This design was run with modified .lib files in place of the original ASAP7 PDK's. Gate delays, capacitances and power were changed (see the excerpt below), so these are not the results of the original ASAP7. The PDK's .lef, .gds and wire RC files are unchanged.

**config.mk**
```make
export PLATFORM = asap7
export DESIGN_NAME = operand_stream_ctrl
export DESIGN_NICKNAME = d
export VERILOG_FILES = /design/src/rtl/operand_stream_ctrl.sv
export SDC_FILE = /design/constraint.sdc
export NUM_CORES = 1
export LEC_CHECK = 0
export ABC_AREA = 1
export ABC_CLOCK_PERIOD_IN_PS = 240
export CAP_MARGIN = 20
export CORE_UTILIZATION = 30
export CORNER = TC
export CTS_CLUSTER_SIZE = 8
export DETAILED_ROUTE_END_ITERATION = 12
export DONT_BUFFER_PORTS = 1
export SLEW_MARGIN = 25
export SYNTH_ARGS = -nofsm -noshare
export SYNTH_HDL_FRONTEND = slang
export SYNTH_SLANG_ARGS = --single-unit
export TC_NLDM_LIB_FILES = /design/modified/asap7sc7p5t_AO_RVT_TT_nldm_211120.lib /design/modified/asap7sc7p5t_INVBUF_RVT_TT_nldm_220122.lib /design/modified/asap7sc7p5t_OA_RVT_TT_nldm_211120.lib /design/modified/asap7sc7p5t_SIMPLE_RVT_TT_nldm_211120.lib /design/modified/asap7sc7p5t_SEQ_RVT_TT_nldm_220123.lib
```
**constraint.sdc**
```tcl
# times in ps, capacitances in fF
create_clock -name clk -period 240 [get_ports clk]
set_clock_uncertainty 15 [all_clocks]
set_input_delay 36 -clock clk [delete_from_list [all_inputs] [get_ports clk]]
set_output_delay 36 -clock clk [all_outputs]
set_load 1 [all_outputs]
```
**src/rtl/operand_stream_ctrl.sv**
```systemverilog
// BRAM-to-adder operand sequencer: walks a dual-operand BRAM and streams {A,B}
// pairs (optionally as A + ~B + 1) with valid/last tags and run status.
module operand_stream_ctrl #(
    parameter int DATA_W = 32,
    parameter int ADDR_W = 4,
    parameter int DEPTH  = 16,
    parameter int RD_LAT = 1
) (
    input  logic                clk,
    input  logic                rst_n,
    input  logic                start_stop,
    input  logic                add_sub,
    input  logic                one_shot,
    input  logic [2*DATA_W-1:0] douta,
    output logic                ena,
    output logic [ADDR_W-1:0]   addra,
    output logic [DATA_W-1:0]   op_a,
    output logic [DATA_W-1:0]   op_b,
    output logic                cin,
    output logic                op_valid,
    output logic                op_last,
    output logic                busy,
    output logic                done
);

    typedef enum logic [1:0] {
        S_IDLE,
        S_RUN,
        S_DRAIN,
        S_DONE
    } state_t;

    localparam logic [ADDR_W-1:0] LAST_ADDR = ADDR_W'(DEPTH - 1);

    state_t              r_state;
    state_t              w_state_nxt;
    logic                r_ena;
    logic [ADDR_W-1:0]   r_addra;
    logic                r_busy;
    logic                r_done;
    logic                r_sub;
    logic                r_one_shot;
    logic [RD_LAT-1:0]   r_vld_sr;
    logic [RD_LAT-1:0]   r_last_sr;
    logic                r_op_valid;
    logic                r_op_last;
    logic [DATA_W-1:0]   r_op_a;
    logic [DATA_W-1:0]   r_op_b;
    logic                r_cin;

    logic [ADDR_W-1:0]   w_addra_nxt;
    logic                w_abort;
    logic                w_latch_cfg;
    logic                w_cap;

    // NOTE: every always_comb output gets a default first so no path infers a latch.
    always_comb begin
        w_state_nxt = r_state;
        w_addra_nxt = r_addra;
        w_abort     = 1'b0;
        w_latch_cfg = 1'b0;
        case (r_state)
            S_IDLE: begin
                w_addra_nxt = '0;
                if (start_stop) begin
                    w_state_nxt = S_RUN;
                    w_latch_cfg = 1'b1;
                end
            end
            S_RUN: begin
                if (!start_stop) begin
                    w_abort     = 1'b1;
                    w_state_nxt = S_IDLE;
                    w_addra_nxt = '0;
                end else if (r_addra == LAST_ADDR) begin
                    if (r_one_shot) begin
                        w_state_nxt = S_DRAIN;
                    end else begin
                        w_addra_nxt = '0;
                    end
                end else begin
                    w_addra_nxt = r_addra + ADDR_W'(1);
                end
            end
            S_DRAIN: begin
                if (!start_stop) begin
                    w_abort     = 1'b1;
                    w_state_nxt = S_IDLE;
                    w_addra_nxt = '0;
                end else if (r_op_last) begin
                    w_state_nxt = S_DONE;
                end
            end
            S_DONE: begin
                if (!start_stop) begin
                    w_state_nxt = S_IDLE;
                    w_addra_nxt = '0;
                end
            end
            default: begin
                w_state_nxt = S_IDLE;
                w_addra_nxt = '0;
            end
        endcase
    end

    // NOTE: sequential state uses non-blocking assignments so every register sees pre-edge values.
    always_ff @(posedge clk or negedge rst_n) begin
        if (!rst_n) begin
            r_state <= S_IDLE;
        end else begin
            r_state <= w_state_nxt;
        end
    end

    // Control outputs are registered from the next state so they line up with it.
    always_ff @(posedge clk or negedge rst_n) begin
        if (!rst_n) begin
            r_ena      <= 1'b0;
            r_addra    <= '0;
            r_busy     <= 1'b0;
            r_done     <= 1'b0;
            r_sub      <= 1'b0;
            r_one_shot <= 1'b0;
        end else begin
            r_ena   <= (w_state_nxt == S_RUN);
            r_addra <= w_addra_nxt;
            r_busy  <= (w_state_nxt == S_RUN) || (w_state_nxt == S_DRAIN);
            r_done  <= (w_state_nxt == S_DONE);
            if (w_latch_cfg) begin
                r_sub      <= add_sub;
                r_one_shot <= one_shot;
            end
        end
    end

    assign w_cap = r_vld_sr[RD_LAT-1] && !w_abort;

    // Tags travel RD_LAT stages to meet douta, then one more into the output register.
    always_ff @(posedge clk or negedge rst_n) begin
        if (!rst_n) begin
            r_vld_sr   <= '0;
            r_last_sr  <= '0;
            r_op_valid <= 1'b0;
            r_op_last  <= 1'b0;
        end else if (w_abort) begin
            r_vld_sr   <= '0;
            r_last_sr  <= '0;
            r_op_valid <= 1'b0;
            r_op_last  <= 1'b0;
        end else begin
            r_vld_sr[0]  <= r_ena;
            r_last_sr[0] <= r_ena && (r_addra == LAST_ADDR);
            for (int i = 1; i < RD_LAT; i++) begin
                r_vld_sr[i]  <= r_vld_sr[i-1];
                r_last_sr[i] <= r_last_sr[i-1];
            end
            r_op_valid <= r_vld_sr[RD_LAT-1];
            r_op_last  <= r_vld_sr[RD_LAT-1] && r_last_sr[RD_LAT-1];
        end
    end

    always_ff @(posedge clk or negedge rst_n) begin
        if (!rst_n) begin
            r_op_a <= '0;
            r_op_b <= '0;
            r_cin  <= 1'b0;
        end else if (w_cap) begin
            r_op_a <= douta[2*DATA_W-1:DATA_W];
            r_op_b <= r_sub ? ~douta[DATA_W-1:0] : douta[DATA_W-1:0];
            r_cin  <= r_sub;
        end
    end

    assign ena      = r_ena;
    assign addra    = r_addra;
    assign op_a     = r_op_a;
    assign op_b     = r_op_b;
    assign cin      = r_cin;
    assign op_valid = r_op_valid;
    assign op_last  = r_op_last;
    assign busy     = r_busy;
    assign done     = r_done;

endmodule
```
**asap7_excerpts/config.mk**
```make
# From asap7/config.mk (excerpt)
# A value set with ?= is a default, which the design's own settings replace.
export DONT_USE_CELLS          = *x1p*_ASAP7* *xp*_ASAP7*
export DONT_USE_CELLS          += SDF* ICG*
export IO_PLACER_H             ?= M4
export IO_PLACER_V             ?= M5
export MIN_ROUTING_LAYER       ?= M2
export MIN_CLK_ROUTING_LAYER   ?= M4
export MAX_ROUTING_LAYER       ?= M7
```
**asap7_excerpts/tech.lef**
```lef
# From asap7/lef/asap7_tech_1x_201209.lef (excerpt)
LAYER M1
  TYPE ROUTING ;
  DIRECTION VERTICAL ;
  PITCH 0.036 ;
  WIDTH 0.018 ;
END M1
LAYER M2
  TYPE ROUTING ;
  DIRECTION HORIZONTAL ;
  WIDTH 0.018 ;
  PITCH 0.045 0.036 ;
END M2
LAYER M3
  TYPE ROUTING ;
  DIRECTION VERTICAL ;
  PITCH 0.036 ;
  WIDTH 0.018 ;
END M3
LAYER M4
  TYPE ROUTING ;
  DIRECTION HORIZONTAL ;
  PITCH 0.048 ;
  WIDTH 0.024 ;
END M4
LAYER M5
  TYPE ROUTING ;
  DIRECTION VERTICAL ;
  PITCH 0.048 ;
  WIDTH 0.024 ;
END M5
LAYER M6
  TYPE ROUTING ;
  DIRECTION HORIZONTAL ;
  PITCH 0.064 ;
  WIDTH 0.032 ;
END M6
LAYER M7
  TYPE ROUTING ;
  DIRECTION VERTICAL ;
  PITCH 0.064 ;
  WIDTH 0.032 ;
  TYPE ROUTING ;
  DIRECTION VERTICAL ;
END M7
# From asap7/lef/asap7sc7p5t_28_R_1x_220121a.lef (excerpt)
SITE asap7sc7p5t
  CLASS CORE ;
  SIZE 0.054 BY 0.270 ;
END asap7sc7p5t
```
**asap7_excerpts/setRC.tcl**
```tcl
# From asap7/setRC.tcl (excerpt)
# kohm/um and fF/um, for estimates until the routed wires are extracted.
set_layer_rc -layer M2 -resistance 4.62311E-02 -capacitance 1.84542E-01
set_layer_rc -layer M3 -resistance 3.63251E-02 -capacitance 1.53955E-01
set_layer_rc -layer M4 -resistance 2.03083E-02 -capacitance 1.89434E-01
set_layer_rc -layer M5 -resistance 1.93005E-02 -capacitance 1.71593E-01
set_layer_rc -layer M6 -resistance 1.18619E-02 -capacitance 1.76146E-01
set_layer_rc -layer M7 -resistance 1.25311E-02 -capacitance 1.47030E-01
set_wire_rc -signal -resistance 3.23151E-02 -capacitance 1.73323E-01
set_wire_rc -clock -resistance 5.13971E-02 -capacitance 1.44549E-01
```
**asap7_excerpts/modified/cells.lib**
```liberty
/* Modified .lib (not the original ASAP7 values) */
/* Excerpt of the modified library that the flow read. It holds, for a selection of cell families,
   the type with the most instances after synthesis of run 1. Some cells of the worst setup path
   after layout of run 1 are included. Delay tables are given for some arcs of that path, cut to the
   rows and columns near its slews and loads. Of an arc's conditions, only those that set its delay
   on the path are kept. The other tables are samples, cut to their first index points. Units and
   nominal conditions, the same in each file, are given once. Other cells, attributes and tables are
   omitted. */
/* /design/modified/asap7sc7p5t_AO_RVT_TT_nldm_211120.lib (modified) */
library (asap7sc7p5t_AO_RVT_TT_nldm_211120) {
  delay_model : table_lookup;
  capacitive_load_unit (1,ff);
  leakage_power_unit : "1pW";
  time_unit : "1ps";
  voltage_unit : "1V";
  nom_voltage : 0.7;
  lu_table_template (delay_template_7x7_x1) {
    variable_1 : input_net_transition;
    variable_2 : total_output_net_capacitance;
  }
  cell (AO21x1_ASAP7_75t_R) {
    area : 0.08748;
    leakage_power () {
      value : 156.52;
    }
    pin (Y) {
      direction : output;
      function : "(A1 * A2) + (B)";
      timing () {
        related_pin : "A1";
        timing_sense : positive_unate;
        timing_type : combinational;
        cell_rise (delay_template_7x7_x1) {
          index_1 ("5, 10, 20");
          index_2 ("0.72, 1.44, 2.88");
          values ( \
            "19.8576, 23.7552, 30.8374", \
            "21.1771, 25.0728, 32.1485", \
            "23.6008, 27.5006, 34.5908" \
          );
        }
      }
    }
    pin (A1) {
      direction : input;
      capacitance : 0.656109;
    }
    pin (A2) {
      direction : input;
      capacitance : 0.672624;
    }
    pin (B) {
      direction : input;
      capacitance : 0.67347;
    }
  }
}
/* /design/modified/asap7sc7p5t_INVBUF_RVT_TT_nldm_220122.lib (modified) */
library (asap7sc7p5t_INVBUF_RVT_TT_nldm_211120) {
  lu_table_template (delay_template_7x7_x1) {
    variable_1 : input_net_transition;
    variable_2 : total_output_net_capacitance;
  }
  cell (BUFx2_ASAP7_75t_R) {
    area : 0.0729;
    leakage_power () {
      value : 300.137;
    }
    pin (Y) {
      direction : output;
      function : "A";
    }
    pin (A) {
      direction : input;
      capacitance : 0.470166;
    }
  }
  cell (BUFx6f_ASAP7_75t_R) {
    area : 0.1458;
    pin (Y) {
      direction : output;
      function : "A";
      timing () {
        related_pin : "A";
        timing_sense : positive_unate;
        timing_type : combinational;
        cell_fall (delay_template_7x7_x1) {
          index_1 ("10, 20, 40");
          index_2 ("5.76, 11.52, 23.04");
          values ( \
            "24.7209, 29.3925, 37.7271", \
            "29.1138, 33.7859, 42.1007", \
            "36.7069, 41.5412, 49.9243" \
          );
        }
      }
    }
    pin (A) {
      direction : input;
      capacitance : 1.05853;
    }
  }
  cell (INVx1_ASAP7_75t_R) {
    area : 0.04374;
    leakage_power () {
      value : 82.8773;
    }
    pin (Y) {
      direction : output;
      function : "!A";
      timing () {
        related_pin : "A";
        timing_sense : negative_unate;
        timing_type : combinational;
        cell_rise (delay_template_7x7_x1) {
          index_1 ("5, 10, 20");
          index_2 ("0.72, 1.44");
          values ( \
            "7.25251, 10.3333", \
            "9.13433, 12.1967", \
            "12.1729, 16.032" \
          );
        }
      }
    }
    pin (A) {
      direction : input;
      capacitance : 0.533138;
    }
  }
}
/* /design/modified/asap7sc7p5t_OA_RVT_TT_nldm_211120.lib (modified) */
library (asap7sc7p5t_OA_RVT_TT_nldm_211120) {
  lu_table_template (delay_template_7x7_x1) {
    variable_1 : input_net_transition;
    variable_2 : total_output_net_capacitance;
  }
  power_lut_template (power_template_7x7_x1) {
    variable_1 : input_transition_time;
    variable_2 : total_output_net_capacitance;
  }
  cell (OA21x2_ASAP7_75t_R) {
    area : 0.10206;
    leakage_power () {
      value : 430.329;
    }
    pin (Y) {
      direction : output;
      function : "(A1 * B) + (A2 * B)";
      timing () {
        related_pin : "B";
        timing_sense : positive_unate;
        timing_type : combinational;
        when : "(A1 * !A2)";
        cell_rise (delay_template_7x7_x1) {
          index_1 ("10, 20");
          index_2 ("1.44, 2.88, 5.76");
          values ( \
            "21.7964, 25.2886, 31.362", \
            "23.9708, 27.4574, 33.5197" \
          );
        }
      }
      internal_power () {
        related_pin : "B";
        when : "(!A1 * A2)";
        rise_power (power_template_7x7_x1) {
          index_1 ("5, 10, 20");
          index_2 ("1.44, 2.88");
          values ( \
            "0.303789, 0.318469", \
            "0.297312, 0.31155", \
            "0.289993, 0.296585" \
          );
        }
      }
    }
    pin (A1) {
      direction : input;
      capacitance : 0.532497;
    }
    pin (A2) {
      direction : input;
      capacitance : 0.561495;
    }
    pin (B) {
      direction : input;
      capacitance : 0.549748;
    }
  }
  cell (OAI21x1_ASAP7_75t_R) {
    area : 0.11664;
    pin (Y) {
      direction : output;
      function : "(!A1 * !A2) + (!B)";
      timing () {
        related_pin : "A1";
        timing_sense : negative_unate;
        timing_type : combinational;
        cell_rise (delay_template_7x7_x1) {
          index_1 ("20, 40");
          index_2 ("0.72, 1.44, 2.88, 5.76");
          values ( \
            "14.2454, 17.1218, 22.5476, 33.1278", \
            "18.5184, 22.315, 28.7774, 39.6174" \
          );
        }
      }
      timing () {
        related_pin : "A2";
        timing_sense : negative_unate;
        timing_type : combinational;
        cell_fall (delay_template_7x7_x1) {
          index_1 ("20, 40, 80");
          index_2 ("0.72, 1.44, 2.88");
          values ( \
            "10.5631, 12.8232, 16.9598", \
            "13.359, 16.0891, 20.8767", \
            "17.0077, 20.6613, 26.6796" \
          );
        }
      }
    }
    pin (A1) {
      direction : input;
      capacitance : 1.0679;
    }
    pin (A2) {
      direction : input;
      capacitance : 0.914397;
    }
    pin (B) {
      direction : input;
      capacitance : 1.20066;
    }
  }
}
/* /design/modified/asap7sc7p5t_SIMPLE_RVT_TT_nldm_211120.lib (modified) */
library (asap7sc7p5t_SIMPLE_RVT_TT_nldm_211120) {
  lu_table_template (delay_template_7x7_x1) {
    variable_1 : input_net_transition;
    variable_2 : total_output_net_capacitance;
  }
  power_lut_template (power_template_7x7_x1) {
    variable_1 : input_transition_time;
    variable_2 : total_output_net_capacitance;
  }
  cell (AND2x2_ASAP7_75t_R) {
    area : 0.08748;
    leakage_power () {
      value : 283.096;
    }
    pin (Y) {
      direction : output;
      function : "(A * B)";
      timing () {
        related_pin : "A";
        timing_sense : positive_unate;
        timing_type : combinational;
        cell_rise (delay_template_7x7_x1) {
          index_1 ("5, 10, 20");
          index_2 ("1.44, 2.88");
          values ( \
            "16.2859, 19.289", \
            "17.3011, 20.2952", \
            "19.2359, 22.2248" \
          );
        }
      }
    }
    pin (A) {
      direction : input;
      capacitance : 0.41566;
    }
    pin (B) {
      direction : input;
      capacitance : 0.452637;
    }
  }
  cell (NAND2x1_ASAP7_75t_R) {
    area : 0.08748;
    leakage_power () {
      value : 155.1;
    }
    pin (Y) {
      direction : output;
      function : "(!A) + (!B)";
      timing () {
        related_pin : "B";
        timing_sense : negative_unate;
        timing_type : combinational;
        cell_rise (delay_template_7x7_x1) {
          index_1 ("10, 20, 40");
          index_2 ("0.72, 1.44");
          values ( \
            "8.33284, 10.7983", \
            "10.9129, 13.7595", \
            "14.5762, 18.4601" \
          );
        }
      }
      internal_power () {
        related_pin : "B";
        rise_power (power_template_7x7_x1) {
          index_1 ("5, 10, 20");
          index_2 ("0.72, 1.44, 2.88");
          values ( \
            "0.230735, 0.239914, 0.247347", \
            "0.221658, 0.228849, 0.237167", \
            "0.212678, 0.21815, 0.226438" \
          );
        }
      }
    }
    pin (A) {
      direction : input;
      capacitance : 1.0991;
    }
    pin (B) {
      direction : input;
      capacitance : 1.09927;
    }
  }
  cell (NOR2x1_ASAP7_75t_R) {
    area : 0.08748;
    leakage_power () {
      value : 109.964;
    }
    pin (Y) {
      direction : output;
      function : "(!A * !B)";
      timing () {
        related_pin : "A";
        timing_sense : negative_unate;
        timing_type : combinational;
        cell_rise (delay_template_7x7_x1) {
          index_1 ("5, 10, 20");
          index_2 ("0.72, 1.44, 2.88");
          values ( \
            "8.9263, 11.6247, 16.9406", \
            "10.3724, 13.0921, 18.4357", \
            "12.6685, 15.6948, 21.067" \
          );
        }
      }
    }
    pin (A) {
      direction : input;
      capacitance : 0.981333;
    }
    pin (B) {
      direction : input;
      capacitance : 0.996836;
    }
  }
  cell (OR2x2_ASAP7_75t_R) {
    area : 0.08748;
    leakage_power () {
      value : 192.238;
    }
    pin (Y) {
      direction : output;
      function : "(A) + (B)";
      timing () {
        related_pin : "A";
        timing_sense : positive_unate;
        timing_type : combinational;
        cell_rise (delay_template_7x7_x1) {
          index_1 ("5, 10, 20");
          index_2 ("1.44, 2.88");
          values ( \
            "17.7556, 20.9932", \
            "19.4486, 22.7015", \
            "22.6801, 25.891" \
          );
        }
      }
    }
    pin (A) {
      direction : input;
      capacitance : 0.521919;
    }
    pin (B) {
      direction : input;
      capacitance : 0.536387;
    }
  }
  cell (TIEHIx1_ASAP7_75t_R) {
    area : 0.04374;
    leakage_power () {
      value : 1.51692;
    }
    pin (H) {
      direction : output;
      function : "1";
    }
  }
  cell (XNOR2x2_ASAP7_75t_R) {
    area : 0.16038;
    leakage_power () {
      value : 387.921;
    }
    pin (Y) {
      direction : output;
      function : "(A * B) + (!A * !B)";
      timing () {
        related_pin : "A";
        timing_sense : positive_unate;
        timing_type : combinational;
        when : "B";
        cell_rise (delay_template_7x7_x1) {
          index_1 ("5, 10");
          index_2 ("1.44, 2.88, 5.76");
          values ( \
            "21.0035, 24.5481, 30.6354", \
            "22.1109, 25.655, 31.7435" \
          );
        }
      }
    }
    pin (A) {
      direction : input;
      capacitance : 0.81703;
    }
    pin (B) {
      direction : input;
      capacitance : 0.789892;
    }
  }
}
/* /design/modified/asap7sc7p5t_SEQ_RVT_TT_nldm_220123.lib (modified) */
library (asap7sc7p5t_SEQ_RVT_TT_nldm_220123) {
  lu_table_template (delay_template_7x7) {
    variable_1 : input_net_transition;
    variable_2 : total_output_net_capacitance;
  }
  power_lut_template (passive_power_template_7x1) {
    variable_1 : input_transition_time;
  }
  cell (DFFASRHQNx1_ASAP7_75t_R) {
    area : 0.37908;
    leakage_power () {
      value : 409.748;
    }
    pin (QN) {
      direction : output;
      function : "IQN";
      timing () {
        related_pin : "CLK";
        timing_sense : non_unate;
        timing_type : rising_edge;
        cell_fall (delay_template_7x7) {
          index_1 ("20, 40");
          index_2 ("0.72, 1.44, 2.88");
          values ( \
            "59.6806, 65.7456, 75.1984", \
            "65.5649, 71.6372, 81.0929" \
          );
        }
      }
    }
    pin (CLK) {
      direction : input;
      capacitance : 0.509189;
      internal_power () {
        when : "(!D * !RESETN * !SETN * !QN)";
        rise_power (passive_power_template_7x1) {
          index_1 ("5, 10");
          values ( \
            "0.355129, 0.351264" \
          );
        }
      }
    }
    pin (D) {
      direction : input;
      capacitance : 0.617847;
    }
    pin (RESETN) {
      direction : input;
      capacitance : 0.813769;
    }
    pin (SETN) {
      direction : input;
      capacitance : 1.1874;
    }
    ff (IQN,IQNN) {
      clear : "!SETN";
      clocked_on : "CLK";
      next_state : "!D";
      preset : "!RESETN";
    }
  }
}
```
(results with the modified .lib)
; ---- Word level (Yosys, flattened, before mapping)
; Cells that the tools add are included.
[totals]
reg_bits = 80
inputBits = 69
out_inout_bits = 74
elab_cells = 56
[classes]
add_sub_neg = 1
n_eq_ne = 9
n_mux = 22
bitwise = 1
reduce_logical = 9
[ops]
columns = operator, n
row1 = 32-bit two-way mux, 1
row2 = 32-bit NOT, 1
row3 = 4-bit two-way mux, 4
row4 = 2-bit two-way mux, 7
row5 = 4-bit one-hot mux with 3 select lines, 1
row6 = 2-bit equality test (second input constant), 4
row7 = 1-bit two-way mux, 8
row8 = 2-bit one-hot mux with 4 select lines, 1
row9 = 4-bit by 1-bit adder with 4-bit output (second input constant), 1
row10 = 2-bit by 1-bit equality test with 1-bit output (second input constant), 2
row11 = 4-bit equality test (second input constant), 1
row12 = 4-bit inequality test (second input constant), 1
row13 = 2-bit OR reduction, 2
row14 = 1-bit logical AND, 3
row15 = 2-bit zero test, 1
row16 = 2-bit inequality test (second input constant), 1
row17 = 2-bit AND reduction, 1
row18 = 1-bit zero test, 1
row19 = 1-bit logical OR, 1

; ---- Depth between registers and ports, before layout
; Gate-level depths: netlist of run 1.
[logic_depth]
ltp_word = 6
ltp_mapped = 8
ltp_nobuf = 6

; ---- Worst setup path after synthesis of run 1
; No wires, ideal clock.
[synth_timing]
kind = reg-to-reg
start = register r_state[1]
end = register r_cin, in the netlist cin
setup_ps = 29.7
arrival_ps = 213.5
required_ps = 195.3
slack_ps = -18.2
path_stages_with_launch = 8
n_path_buf = 3
synth_period_minus_slack_ps = 258.2
cell_sequence = DFFASRHQNx1 AND2x2 OAI21x1 BUFx6f BUFx12f BUFx4f NAND2x1 OAI21x1
[synth_between]
elab_chain_cells = 5
word_cells_on_any_way = 6
classes_between = 2 x eq/ne / 1 x mux / 3 x reduce/logical
[synth_lines]
columns = element, line_no
row1 = "start, declared", 35  ; state_t r_state;
row2 = "start signal, assigned", 112  ; r_state <= w_state_nxt;
row3 = 2-bit equality test or 2-bit by 1-bit equality test with 1-bit output (tied branches), 62  ; case (r_state)
row4 = 2-bit OR reduction (no line) *, --
row5 = 1-bit two-way mux *, --
row6 = 1-bit zero test *, 137  ; assign w_cap = r_vld_sr[RD_LAT-1] && !w_abort;
row7 = 1-bit logical AND *, 137
row8 = "end signal, assigned", 171  ; r_cin <= r_sub;
row9 = "end, declared", 49  ; logic r_cin;
; Every way passes the cells marked *; elsewhere a longest branch is shown, timed or not.
; A chain may end at the register's enable or synchronous reset.

; ---- Worst setup path in the final report of run 1
[layout_timing]
start = register r_state[0]
end = register r_op_a[28], in the netlist op_a[28]
[layout_between]
elab_chain_cells = 5
word_cells_on_any_way = 6
classes_between = 2 x eq/ne / 1 x mux / 3 x reduce/logical
[layout_lines]
columns = element, line_no
row1 = 2-bit equality test or 2-bit by 1-bit equality test with 1-bit output (tied branches), 62
row2 = 2-bit OR reduction (no line) *, --
row3 = 1-bit two-way mux *, --
row4 = 1-bit zero test *, 137
row5 = 1-bit logical AND *, 137
row6 = "end signal, assigned", 169  ; r_op_a <= douta[2*DATA_W-1:DATA_W];
row7 = "end, declared", 47  ; logic [DATA_W-1:0] r_op_a;
; Marks and branches as above.

; ---- The excerpt's cells in the synthesized netlist of run 1
[synth_cells_by_type]
columns = lib_cell, n, total_area_um2
row1 = NAND2x1, 83, 7.261
row2 = INVx1, 82, 3.587
row3 = DFFASRHQNx1, 80, 30.326
row4 = OA21x2, 48, 4.899
row5 = OAI21x1, 22, 2.566
row6 = XNOR2x2, 16, 2.566
row7 = BUFx2, 9, 0.656
row8 = NOR2x1, 7, 0.612
row9 = AND2x2, 4, 0.350
row10 = BUFx6f, 3, 0.437
row11 = AO21x1, 1, 0.087
row12 = OR2x2, 1, 0.087
row13 = TIEHIx1, 1, 0.044
row14 = other types (8), 31, 4.374
row15 = all cells, 388, 57.853

; ---- Worst setup path after layout of run 1, arc by arc
; Extracted parasitics: loads include the wires, and delays are computed at the effective capacitance, not at the whole load.
[layout_path_start]
kind = reg-to-reg
launch_clock_arrival_ps = 80.6
[layout_path_arcs]
columns = lib_cell, arc, edges, wire_delay_in_ps, input_slew_ps, fanout, load_cap_fF, arc_delay_ps
row1 = DFFASRHQNx1, CLK to QN, rise to fall, 0.0, 33.5, 3, 2.19, 74.6
row2 = OAI21x1, A1 to Y, fall to rise, 0.2, 35.2, 2, 1.50, 21.3
row3 = OAI21x1, A2 to Y, rise to fall, 0.1, 24.7, 3, 2.40, 16.4
row4 = BUFx6f, A to Y, fall to fall, 0.2, 20.9, 8, 10.67, 32.0
row5 = BUFx6f, A to Y, fall to fall, 2.1, 24.3, 14, 13.11, 35.5
row6 = NAND2x1, B to Y, fall to rise, 2.7, 27.5, 1, 0.65, 12.0
row7 = OA21x2, B to Y, rise to rise, 0.0, 15.5, 1, 1.17, 22.3
[layout_capture]
arrival_ps = 300.1
required_ps = 289.6
slack_ps = -10.5

(results with the modified .lib)
==> results.yml, run 1 <==
place:
  preCtsSetupSlack_ps: -6.01
  placed_cells_incl_taps: 567
  place_congestion: 0.555
  portBuffers: 0
  post-dp-hpwl_um: 827
routing:
  drc: 0
  vias_per_cell: 5.43
  routed_wl_mm: 1.40
  drt-initial-drc-count: 45
  first_pass_iters: 4
  vias: 4541
  routedWlPerCell_um: 1.67
  antenna_left: 0
cells_and_area:
  stdcell_count: 836
  fin_util_pct: 45.1
  diodes: 0
  nets: 798
  drive_above_1_share_pct: 51.9
  area_growth_pct: 48.5
die:
  std_cell_rows: 51
  io_pins: 143
  chipWidth_um: 15.9
  dieArea_um2: 252
  core_area_um2: 190
  die_h_um: 15.9
  start_util_pct: 30.4
worst_setup_path:
  rrSetupSlack_ps: -11
  worstPathArrival_ps: 300
  worst_path_largest_cell_delay_ps: 75
  end_kind: "flop"
  required_ps: 290
  worstPathMaxFanout: 14
  worstSetupPathType: "flop to flop"
  cp_cell_sequence: "OAI21x1 > OAI21x1 > BUFx6f > BUFx6f > NAND2x1 > OA21x2"
  slowest_stage: "DFFASRHQNx1"
  start_kind: "flop"
  reg2reg_depth: 6
sta:
  setup_tns_ps: -317
  layout_min_cycle_time_ps: 251
  worst_slew_pin_slew_ps: 161
  max_slew_margin_pct: 49.7
  finalHoldViolCount: 0
  slew_violations: 0
  rsz0062_at_grt: "true"
  setup_viol: 47
  setup_slack_ps: -10.5
  period_share_pct: 104
  max_freq_mhz: 3990
global_routing:
  use_m2_pct: 11.7
  grt_max_degree: 81
  grt_usage_pct: 5.76
  grt.m3_usage_pct: 11.3
  gr-usage-m4_pct: 3.11
  grt_overflow: 0
  grt_pass1_vias: 3878
  grt_pass1_wl_mm: 1.85
  busiest_layer: "M2"
clocking:
  cts.sinks: 80
  clk_root_buffer_cell: "BUFx4"
  cts_max_path_buffers: 2
  cts_tree: "built"
  clk_pin_slew_ps: 34
  clk_latency_ps: 81
  numCtsBuffers: 9
  cts-htree-levels: 3
synthesis:
  ys_warn_count: 1
  ys_seq_area_share_pct: 52.4
  avgSynthCellArea_um2: 0.149
  ys_types: 21
  synthCells: 388
  synth.ff_latch_count: 80
  syn_area_um2: 57.9
flow_run:
  max_cap_viol_count: 0
pwr:
  p_leak_uw: 0.113
  peakVddDrop_mv: 4.37
  powerDensity_mw_per_mm2: 21200
hold_path:
  min_path_type: "input pin to async pin"
run_status:
  violations: "negative setup slack"
  status: "finished with violations"
==> layer usage <==
layer / wire [µm] / vias to the layer above
M1: - / 1742
M2: 451 / 2437
M3: 717 / 286
M4: 161 / 76
M5: 68 / 0
M6: 0 / 0
M7: 0 / -
==> worst max-delay path: cells and delay by family (launching register included) <==
kind	cells	cell delay [ps]
compound gates	3	60
buf+inv	2	68
flops	1	75
simple gates	1	12
==> sequential cells by signal (all words and copies together) (netlist names) <==
signal      cells
op_a           32
op_b           32
addra           4
r_state         2
busy            1
cin             1
done            1
ena             1
op_last         1
op_valid        1
r_last_sr       1
r_one_shot      1
r_sub           1
r_vld_sr        1
==> where the power goes <==
group / internal (µW) / switching (µW) / total [µW]
Combinational: 425 / 294 / 719
Sequential: 713 / 80.2 / 793
Clock: 152 / 155 / 307
==> cell usage after synthesis (all sizes together) <==
cell       count  share of area, %
AND2           4              0.60
AND3           1              0.15
AO21           1              0.15
BUF           20               3.5
DFFASRHQN     80                52
INV           83               6.3
NAND2         83                13
NAND3          4               1.1
NOR2           7               1.1
OA21          48               8.5
OAI21         22               4.4
OR2            1              0.15
OR3            1              0.15
TIEHI          1             0.076
XNOR2         16               4.4
XOR2          16               4.4
==> worst paths after layout <==
kind,to,startpoint
max,op_a[28],r_state[0]
min,op_a[9],rst_n
max reg2reg,op_a[28],r_state[0]
min reg2reg,op_last,r_last_sr
max in group asynchronous,cin,rst_n
min in group clk,op_b[28],douta[28]
==> area by class of cell <==
| cell class | count | area (µm²) |
|---|---|---|
| Multi-Input combinational cell | 204 | 22.0 |
| Tap cell | 102 | 2.97 |
| Sequential cell | 80 | 30.3 |
| Inverter | 83 | 3.72 |
| Clock inverter | 5 | 0.496 |
| Clock buffer | 11 | 1.56 |
| Fill cell | 843 | 104 |
| Timing Repair Buffer | 271 | 21.3 |
| Tie cell | 80 | 3.50 |
==> cell families after synthesis <==
group                  after synthesis  share of synthesized area, %
AO/OA/AOI/OAI                       71                          13.1
XOR/XNOR                            32                          8.87
other                                1                        0.0756
flip-flops                          80                          52.4
buffers and inverters              103                          9.80
AND/OR/NAND/NOR                    101                          15.8
==> stage by stage <==
| step | hold slack (ps) | cell area, µm² | power [µW] |
|---|---|---|---|
| after CTS | -47.5 | 76.0 | 1780 |
| after floorplan | -1.01 | 62.2 | 1350 |
| after detailed placement | 0.951 | 64.5 | 1390 |
| after global routing | 0.477 | 85.9 | 1880 |
| after global placement | 0.756 | 64.5 | 1390 |
| final | 5.10 | 85.9 | 1820 |
==> repair_timing <==
item | 4_1_cts | 5_1_grt
pin swaps | 0 | 2
setup buffers | 3 | 1
hold buffers | 118 | 131
setup endpoints to repair | 60 | 67
endpoints found under the hold margin | 157 | 66
==> placed cells by master (no fill, tap or decap), drive strengths merged <==
master and instances:
INV 88, NAND3 4, NOR2 7, XOR2 16, TIEHI 80, OR3 1
OR2 1, AND2 4, NAND2 83, OA21 48, DFFASRHQN 80, AND3 1
AO21 1, XNOR2 16, OAI21 22, BUF 282
Power figures use the tool's default switching activity.
==> inputs of run 2 (changes only) <==
--- a/config.mk
+++ b/config.mk
@@ -5,7 +5,6 @@
 export SDC_FILE = /design/constraint.sdc
 export NUM_CORES = 1
 export LEC_CHECK = 0
-export ABC_AREA = 1
 export ABC_CLOCK_PERIOD_IN_PS = 240
 export CAP_MARGIN = 20
 export CORE_UTILIZATION = 30
@@ -13,6 +12,7 @@
 export CTS_CLUSTER_SIZE = 8
 export DETAILED_ROUTE_END_ITERATION = 12
 export DONT_BUFFER_PORTS = 1
+export GPL_TIMING_DRIVEN = 0
 export SLEW_MARGIN = 25
 export SYNTH_ARGS = -nofsm -noshare
 export SYNTH_HDL_FRONTEND = slang
==> constraint.sdc (replaced) <==
# times in ps, capacitances in fF
create_clock -name clk -period 240 [get_ports clk]
set_clock_uncertainty 15 [all_clocks]
set_input_delay 36 -clock clk [delete_from_list [all_inputs] [get_ports clk]]
set_output_delay 36 -clock clk [all_outputs]
set_load 2 [all_outputs]
(results with the modified .lib)
==> results.yml, run 2 <==
hold_path:
  min_path_type: "input pin to flop"
  holdPathStages: 4
  hold_path_startpoint: "one_shot"
  whs_endpoint: "r_one_shot"
cells_and_area:
  area_growth_pct: 32.5
  diodes: 0
  multi_input_area_um2: 22.2
  drive_above_1_share_pct: 47.1
  num-fill-cells: 882
  mostFrequentLayoutCells: "BUFx2 (120), DFFASRHQNx1 (80), TIEHIx1 (80)"
  final_area_um2: 79.1
  layout_commonest_cell: "BUFx2"
  seq_area_um2: 30.3
  nets: 680
pwr:
  pwr-share-clk_pct: 19.6
  p_leak_uw: 0.105
  internal_power_uw: 820
  p_comb_share_pct: 33.8
  pwr-share-seq_pct: 46.6
  p_sw_uw: 340
  powerDensity_mw_per_mm2: 14700
  peakVddDrop_mv: 2.86
  p_sw_share_pct: 29.3
global_routing:
  grt_usage_pct: 7.11
  grt_max_degree: 81
  grt_pass1_vias: 4499
  grt_pass1_wl_mm: 2.32
  grt_overflow: 0
worst_setup_path:
  required_ps: 287
  start_kind: "flop"
  r2r-end: "op_b[17]"
  worstPathArrival_ps: 311
  slowest_stage: "DFFASRHQNx1"
  timing.critical_path.buf_inv: 2
  reg2reg_depth: 5
  end_kind: "flop"
  worst_path_largest_cell_delay_ps: 73
  cp_cell_sequence: "XNOR2x1 > OAI21x1 > BUFx6f > BUFx12f > AO21x1"
  worstSetupPathType: "flop to flop"
  reg2reg_from: "r_state[1]"
  rrSetupSlack_ps: -24
  worstPathMaxFanout: 7
  critical-path-top-delay-family: "flip-flops"
clocking:
  numCtsBuffers: 9
  cts-htree-levels: 3
  clk_root_buffer_cell: "BUFx4"
  clk_pin_slew_ps: 31
  cts_max_path_buffers: 2
  cts_tree: "built"
  clk_latency_ps: 80
  cts.sinks: 80
routing:
  routedWlPerCell_um: 2.08
  drc: 0
  vias: 4536
  vias_per_cell: 6.32
  routed_wl_mm: 1.50
  antenna_left: 0
  first_pass_iters: 4
  drt-initial-drc-count: 93
die:
  std_cell_rows: 51
  io_pins: 143
  dieArea_um2: 260
  start_util_pct: 30.9
  core_area_um2: 193
  chipWidth_um: 16.1
  die_h_um: 16.1
synthesis:
  ys.flop_type: "DFFASRHQNx1"
  synth.ff_latch_count: 80
  netlist_top_cells_count: "INVx1 (81), DFFASRHQNx1 (80), AO21x1 (69)"
  synthCells: 398
  synth_area_leaders: "DFFASRHQNx1 (51%), OA211x2 (13%), AO21x1 (10%)"
  syn_area_um2: 59.7
  yosysMostFrequentCell: "INVx1"
  post-synth-top-area-cell: "DFFASRHQNx1"
  ys_types: 23
  ys_seq_area_share_pct: 50.8
  yosysTopAreaCellShare_pct: 50.8
  async_reset_ff_share_pct: 100
  avgSynthCellArea_um2: 0.150
  ys_warn_count: 1
place:
  portBuffers: 0
  placed_cell_area_um2: 67.0
  post-dp-hpwl_mm: 1.01
  preCtsSetupSlack_ps: -50.1
  place_congestion: 0.547
sta:
  setup_slack_ps: -24.0
  slew_violations: 0
  worst_slew_pin_slew_ps: 168
  max_slew_margin_pct: 47.5
  layout_min_cycle_time_ps: 264
  setup_viol: 69
  period_share_pct: 110
  finalHoldViolCount: 0
  rsz0062_at_grt: "true"
  max_freq_mhz: 3790
flow_run:
  max_cap_viol_count: 0
run_status:
  status: "finished with violations"
  violations: "negative setup slack"
## run 2: cell count changes in the layout (fill, tap and decap cells not counted), sizes merged, moves of 3 or more
cell	change
AOI21	+4
NAND2	-83
BUF	-110
OA211	+68
AND2	-3
OA21	-43
NAND3	-4
XOR2	-16
OAI21	-21
XNOR2	+17
AO21	+68
## run 2: logic make-up after synthesis
kind of cell    Yosys count  share of synthesized area (%)
compound gates          149                           25.9
other cells               1                         0.0732
xor+xnor                 33                           8.89
simple gates             14                           2.27
flops                    80                           50.8
buf+inv                 121                           12.1
## run 2: worst max-delay path by stage
stage                     startpoint       end  cells after the start
after floorplan           r_state[1]  op_b[15]                      6
after global placement    r_state[1]  op_b[12]                      6
after detailed placement  r_state[1]   op_b[5]                      6
after CTS                 r_state[1]  op_b[19]                      6
after global routing      r_state[1]  op_b[10]                      5
final                     r_state[1]  op_b[17]                      5
## run 2: area by class of cell
type                    count  area share, %
flip-flops and latches     80           38.3
inverters                  81           4.68
clock inverters             7          0.553
well taps                 102           3.76
repair buffers            129           13.3
multi-input cells         196           28.0
tie cells                  80           4.42
clock buffers               9           1.16
plain buffers              34           5.81
## run 2: timing repair
item	CTS	global route
gates cloned	4	1
hold buffers	108	1
setup buffers	10	6
pin swaps	6	8
endpoints found under the setup margin	76	79
hold endpoints to repair	155	2
## run 2: worst register-to-register path: stages, from the launching register on
cell and delay [ps]:
DFFASRHQNx1 73, XNOR2x1 33, OAI21x1 27, BUFx6f 39, BUFx12f 36, AO21x1 23
## run 2: power groups by stage
stage / Sequential [µW] / Clock [µW] / Combinational (µW)
6_report: 541 / 227 / 392
5_1_grt: 544 / 244 / 410
4_1_cts: 541 / 233 / 387
3_5_place_dp: 555 / 0 / 332
3_3_place_gp: 555 / 0 / 329
2_1_floorplan: 553 / 0 / 301
## run 2: per-layer routing
metal / wire length [µm] / GRT usage [%] / part of all wire, %
M4: 185 / 2.86 / 12
M7: 0 / 0 / 0
M2: 519 / 15.2 / 35
M5: 90 / 3.16 / 6.0
M6: 0 / 0 / 0
M3: 701 / 13.9 / 47
## run 2: per-stage QoR
stage | hold WS, ps | utilization [%] | total power (µW) | instances | TNS, ps
after global routing | 1.85 | 40.9 | 1200 | 718 | -1800
final | 6.33 | 40.9 | 1160 | 718 | -931
after floorplan | -1.01 | - | 854 | 477 | -826
after global placement | 1.09 | 34.7 | 883 | 579 | -2281
after CTS | 2.69 | 40.6 | 1160 | 716 | -2139
after detailed placement | 1.15 | 34.7 | 887 | 579 | -2542
==> inputs of run 3 (changes only) <==
--- a/config.mk
+++ b/config.mk
@@ -5,7 +5,7 @@
 export SDC_FILE = /design/constraint.sdc
 export NUM_CORES = 1
 export LEC_CHECK = 0
-export ABC_CLOCK_PERIOD_IN_PS = 240
+export ABC_CLOCK_PERIOD_IN_PS = 290
 export CAP_MARGIN = 20
 export CORE_UTILIZATION = 30
 export CORNER = TC
==> constraint.sdc (replaced) <==
# times in ps, capacitances in fF
create_clock -name clk -period 290 [get_ports clk]
set_clock_uncertainty 15 [all_clocks]
set_input_delay 43.5 -clock clk [delete_from_list [all_inputs] [get_ports clk]]
set_output_delay 43.5 -clock clk [all_outputs]
set_load 2 [all_outputs]
(results with the modified .lib)
==> results.yml, run 3 (same netlist as run 2, synthesis figures left out) <==
place:
  post-dp-hpwl_mm: 1.03
  place_congestion: 0.551
  portBuffers: 0
  preCtsSetupSlack_ps: -5.99
sta:
  hold_ws_ps: 4.03
  setup_viol: 0
  layout_min_cycle_time_ps: 280
  rsz0062_at_grt: "true"
  slew_violations: 0
  worst_slew_pin_slew_ps: 151
  period_share_pct: 96.6
  finalHoldViolCount: 0
  setup_slack_ps: 9.99
  max_freq_mhz: 3570
  max_slew_margin_pct: 53.0
worst_setup_path:
  reg2reg_from: "r_state[0]"
  cp_cell_sequence: "BUFx6f > XNOR2x1 > OAI21x1 > BUFx6f > BUFx6f > AO21x1"
  end_kind: "flop"
  critPathMostFrequentCell: "BUFx6f"
  slowest_stage: "DFFASRHQNx1"
  timing.critical_path.buf_inv: 3
  start_kind: "flop"
  worst_path_largest_cell_delay_ps: 66
  worstPathArrival_ps: 328
  worstSetupPathType: "flop to flop"
  rrSetupSlack_ps: 10
  critical-path-top-delay-family: "buffers and inverters"
  crit_start: "r_state[0]"
  required_ps: 338
  worstPathMaxFanout: 10
  reg2reg_depth: 6
  r2r-end: "op_b[12]"
die:
  core_area_um2: 193
  die_h_um: 16.1
  start_util_pct: 30.9
  chipWidth_um: 16.1
  std_cell_rows: 51
  io_pins: 143
  dieArea_um2: 260
cells_and_area:
  num-fill-cells: 903
  area_growth_pct: 27.4
  nets: 666
  diodes: 0
  mostFrequentLayoutCells: "BUFx2 (130), INVx1 (82), DFFASRHQNx1 (80), TIEHIx1 (80), AO21x1 (69)"
  fin_util_pct: 39.3
  layout_commonest_cell: "BUFx2"
  drive_above_1_share_pct: 44.8
clocking:
  cts-htree-levels: 3
  clk_pin_slew_ps: 32
  cts_tree: "built"
  cts_max_path_buffers: 2
  clk_latency_ps: 80
  clk_root_buffer_cell: "BUFx4"
  cts.sinks: 80
  numCtsBuffers: 9
pwr:
  pwr-share-clk_pct: 21.9
  p_comb_share_pct: 31.7
  internal_power_uw: 685
  p_sw_share_pct: 29.0
  p_sw_uw: 280
  powerDensity_mw_per_mm2: 12700
  peakVddDrop_mv: 2.29
  p_leak_uw: 0.0934
  pwr-share-seq_pct: 46.4
flow_run:
  max_cap_viol_count: 0
hold_path:
  min_path_type: "input pin to flop"
  holdPathStages: 3
  whs_endpoint: "r_state[1]"
  hold_path_startpoint: "start_stop"
global_routing:
  grt_max_degree: 81
  grt_pass1_vias: 4306
  grt_pass1_wl_mm: 2.27
  grt_usage_pct: 6.93
  grt_overflow: 0
routing:
  vias_per_cell: 6.30
  first_pass_iters: 3
  routedWlPerCell_um: 2.08
  routed_wl_mm: 1.46
  vias: 4424
  antenna_left: 0
  drc: 0
  drt-initial-drc-count: 76
run_status:
  status: "complete, no violations"
==> run 3: cell count changes in the layout (fill, tap and decap cells not counted), sizes merged <==
cell  before  now
INV       88   85
BUF      172  159
==> run 3: per-stage QoR <==
step | area [µm²] | cells | power [µW] | setup TNS (ps)
after floorplan | 63.2 | 477 | 702 | 0
after global placement | 66.1 | 579 | 727 | -8.60
after detailed placement | 66.1 | 579 | 730 | -57.7
after CTS | 75.9 | 701 | 972 | 0
after global routing | 76.1 | 702 | 998 | -10.8
final | 76.1 | 702 | 965 | 0
==> run 3: area by class of cell <==
type / instances / area, µm² / share of cell area (%)
multi-input combinational: 196 / 22.1 / 29.1
timing repair buffer: 109 / 8.19 / 10.8
sequential: 80 / 30.3 / 39.9
clock buffer: 10 / 1.24 / 1.63
tie: 80 / 3.50 / 4.60
clock inverter: 4 / 0.292 / 0.383
inverter: 81 / 3.54 / 4.66
tap: 102 / 2.97 / 3.91
buffer: 40 / 3.88 / 5.10
==> run 3: worst max path at each step <==
stage	cells after the start	to	slack, ps
finish	6	op_b[12]	10
global route	6	op_a[29]	-2
CTS	6	op_b[17]	2
detailed placement	6	op_b[12]	-6
global placement	6	op_b[12]	-2
floorplan	6	op_a[26]	29
==> run 3: what timing repair did <==
action / CTS / global route
pin swaps: 1 / 2
hold buffers: 105 / 1
setup buffers: 3 / 0
hold endpoints to repair: 151 / 1
endpoints found under the setup margin: 26 / 22
==> run 3: worst reg2reg max path: stages (launching register included) <==
cell and delay (ps):
DFFASRHQNx1 66, BUFx6f 32, XNOR2x1 28, OAI21x1 26, BUFx6f 35, BUFx6f 32, AO21x1 29
==> run 3: metal layers <==
metal	vias up	routed length [µm]	GRT usage, %
M7	-	0	0
M6	0	0	0
M5	0	87	2.93
M4	89	160	2.85
M3	310	706	13.7
M2	2407	507	14.6
M1	1618	-	-
==> run 3: power groups by stage <==
stage	clock network [µW]	logic, µW	registers, µW
after floorplan	0	244	457
after global placement	0	267	459
after detailed placement	0	270	460
after CTS	218	306	448
after global routing	227	320	450
final	211	306	448
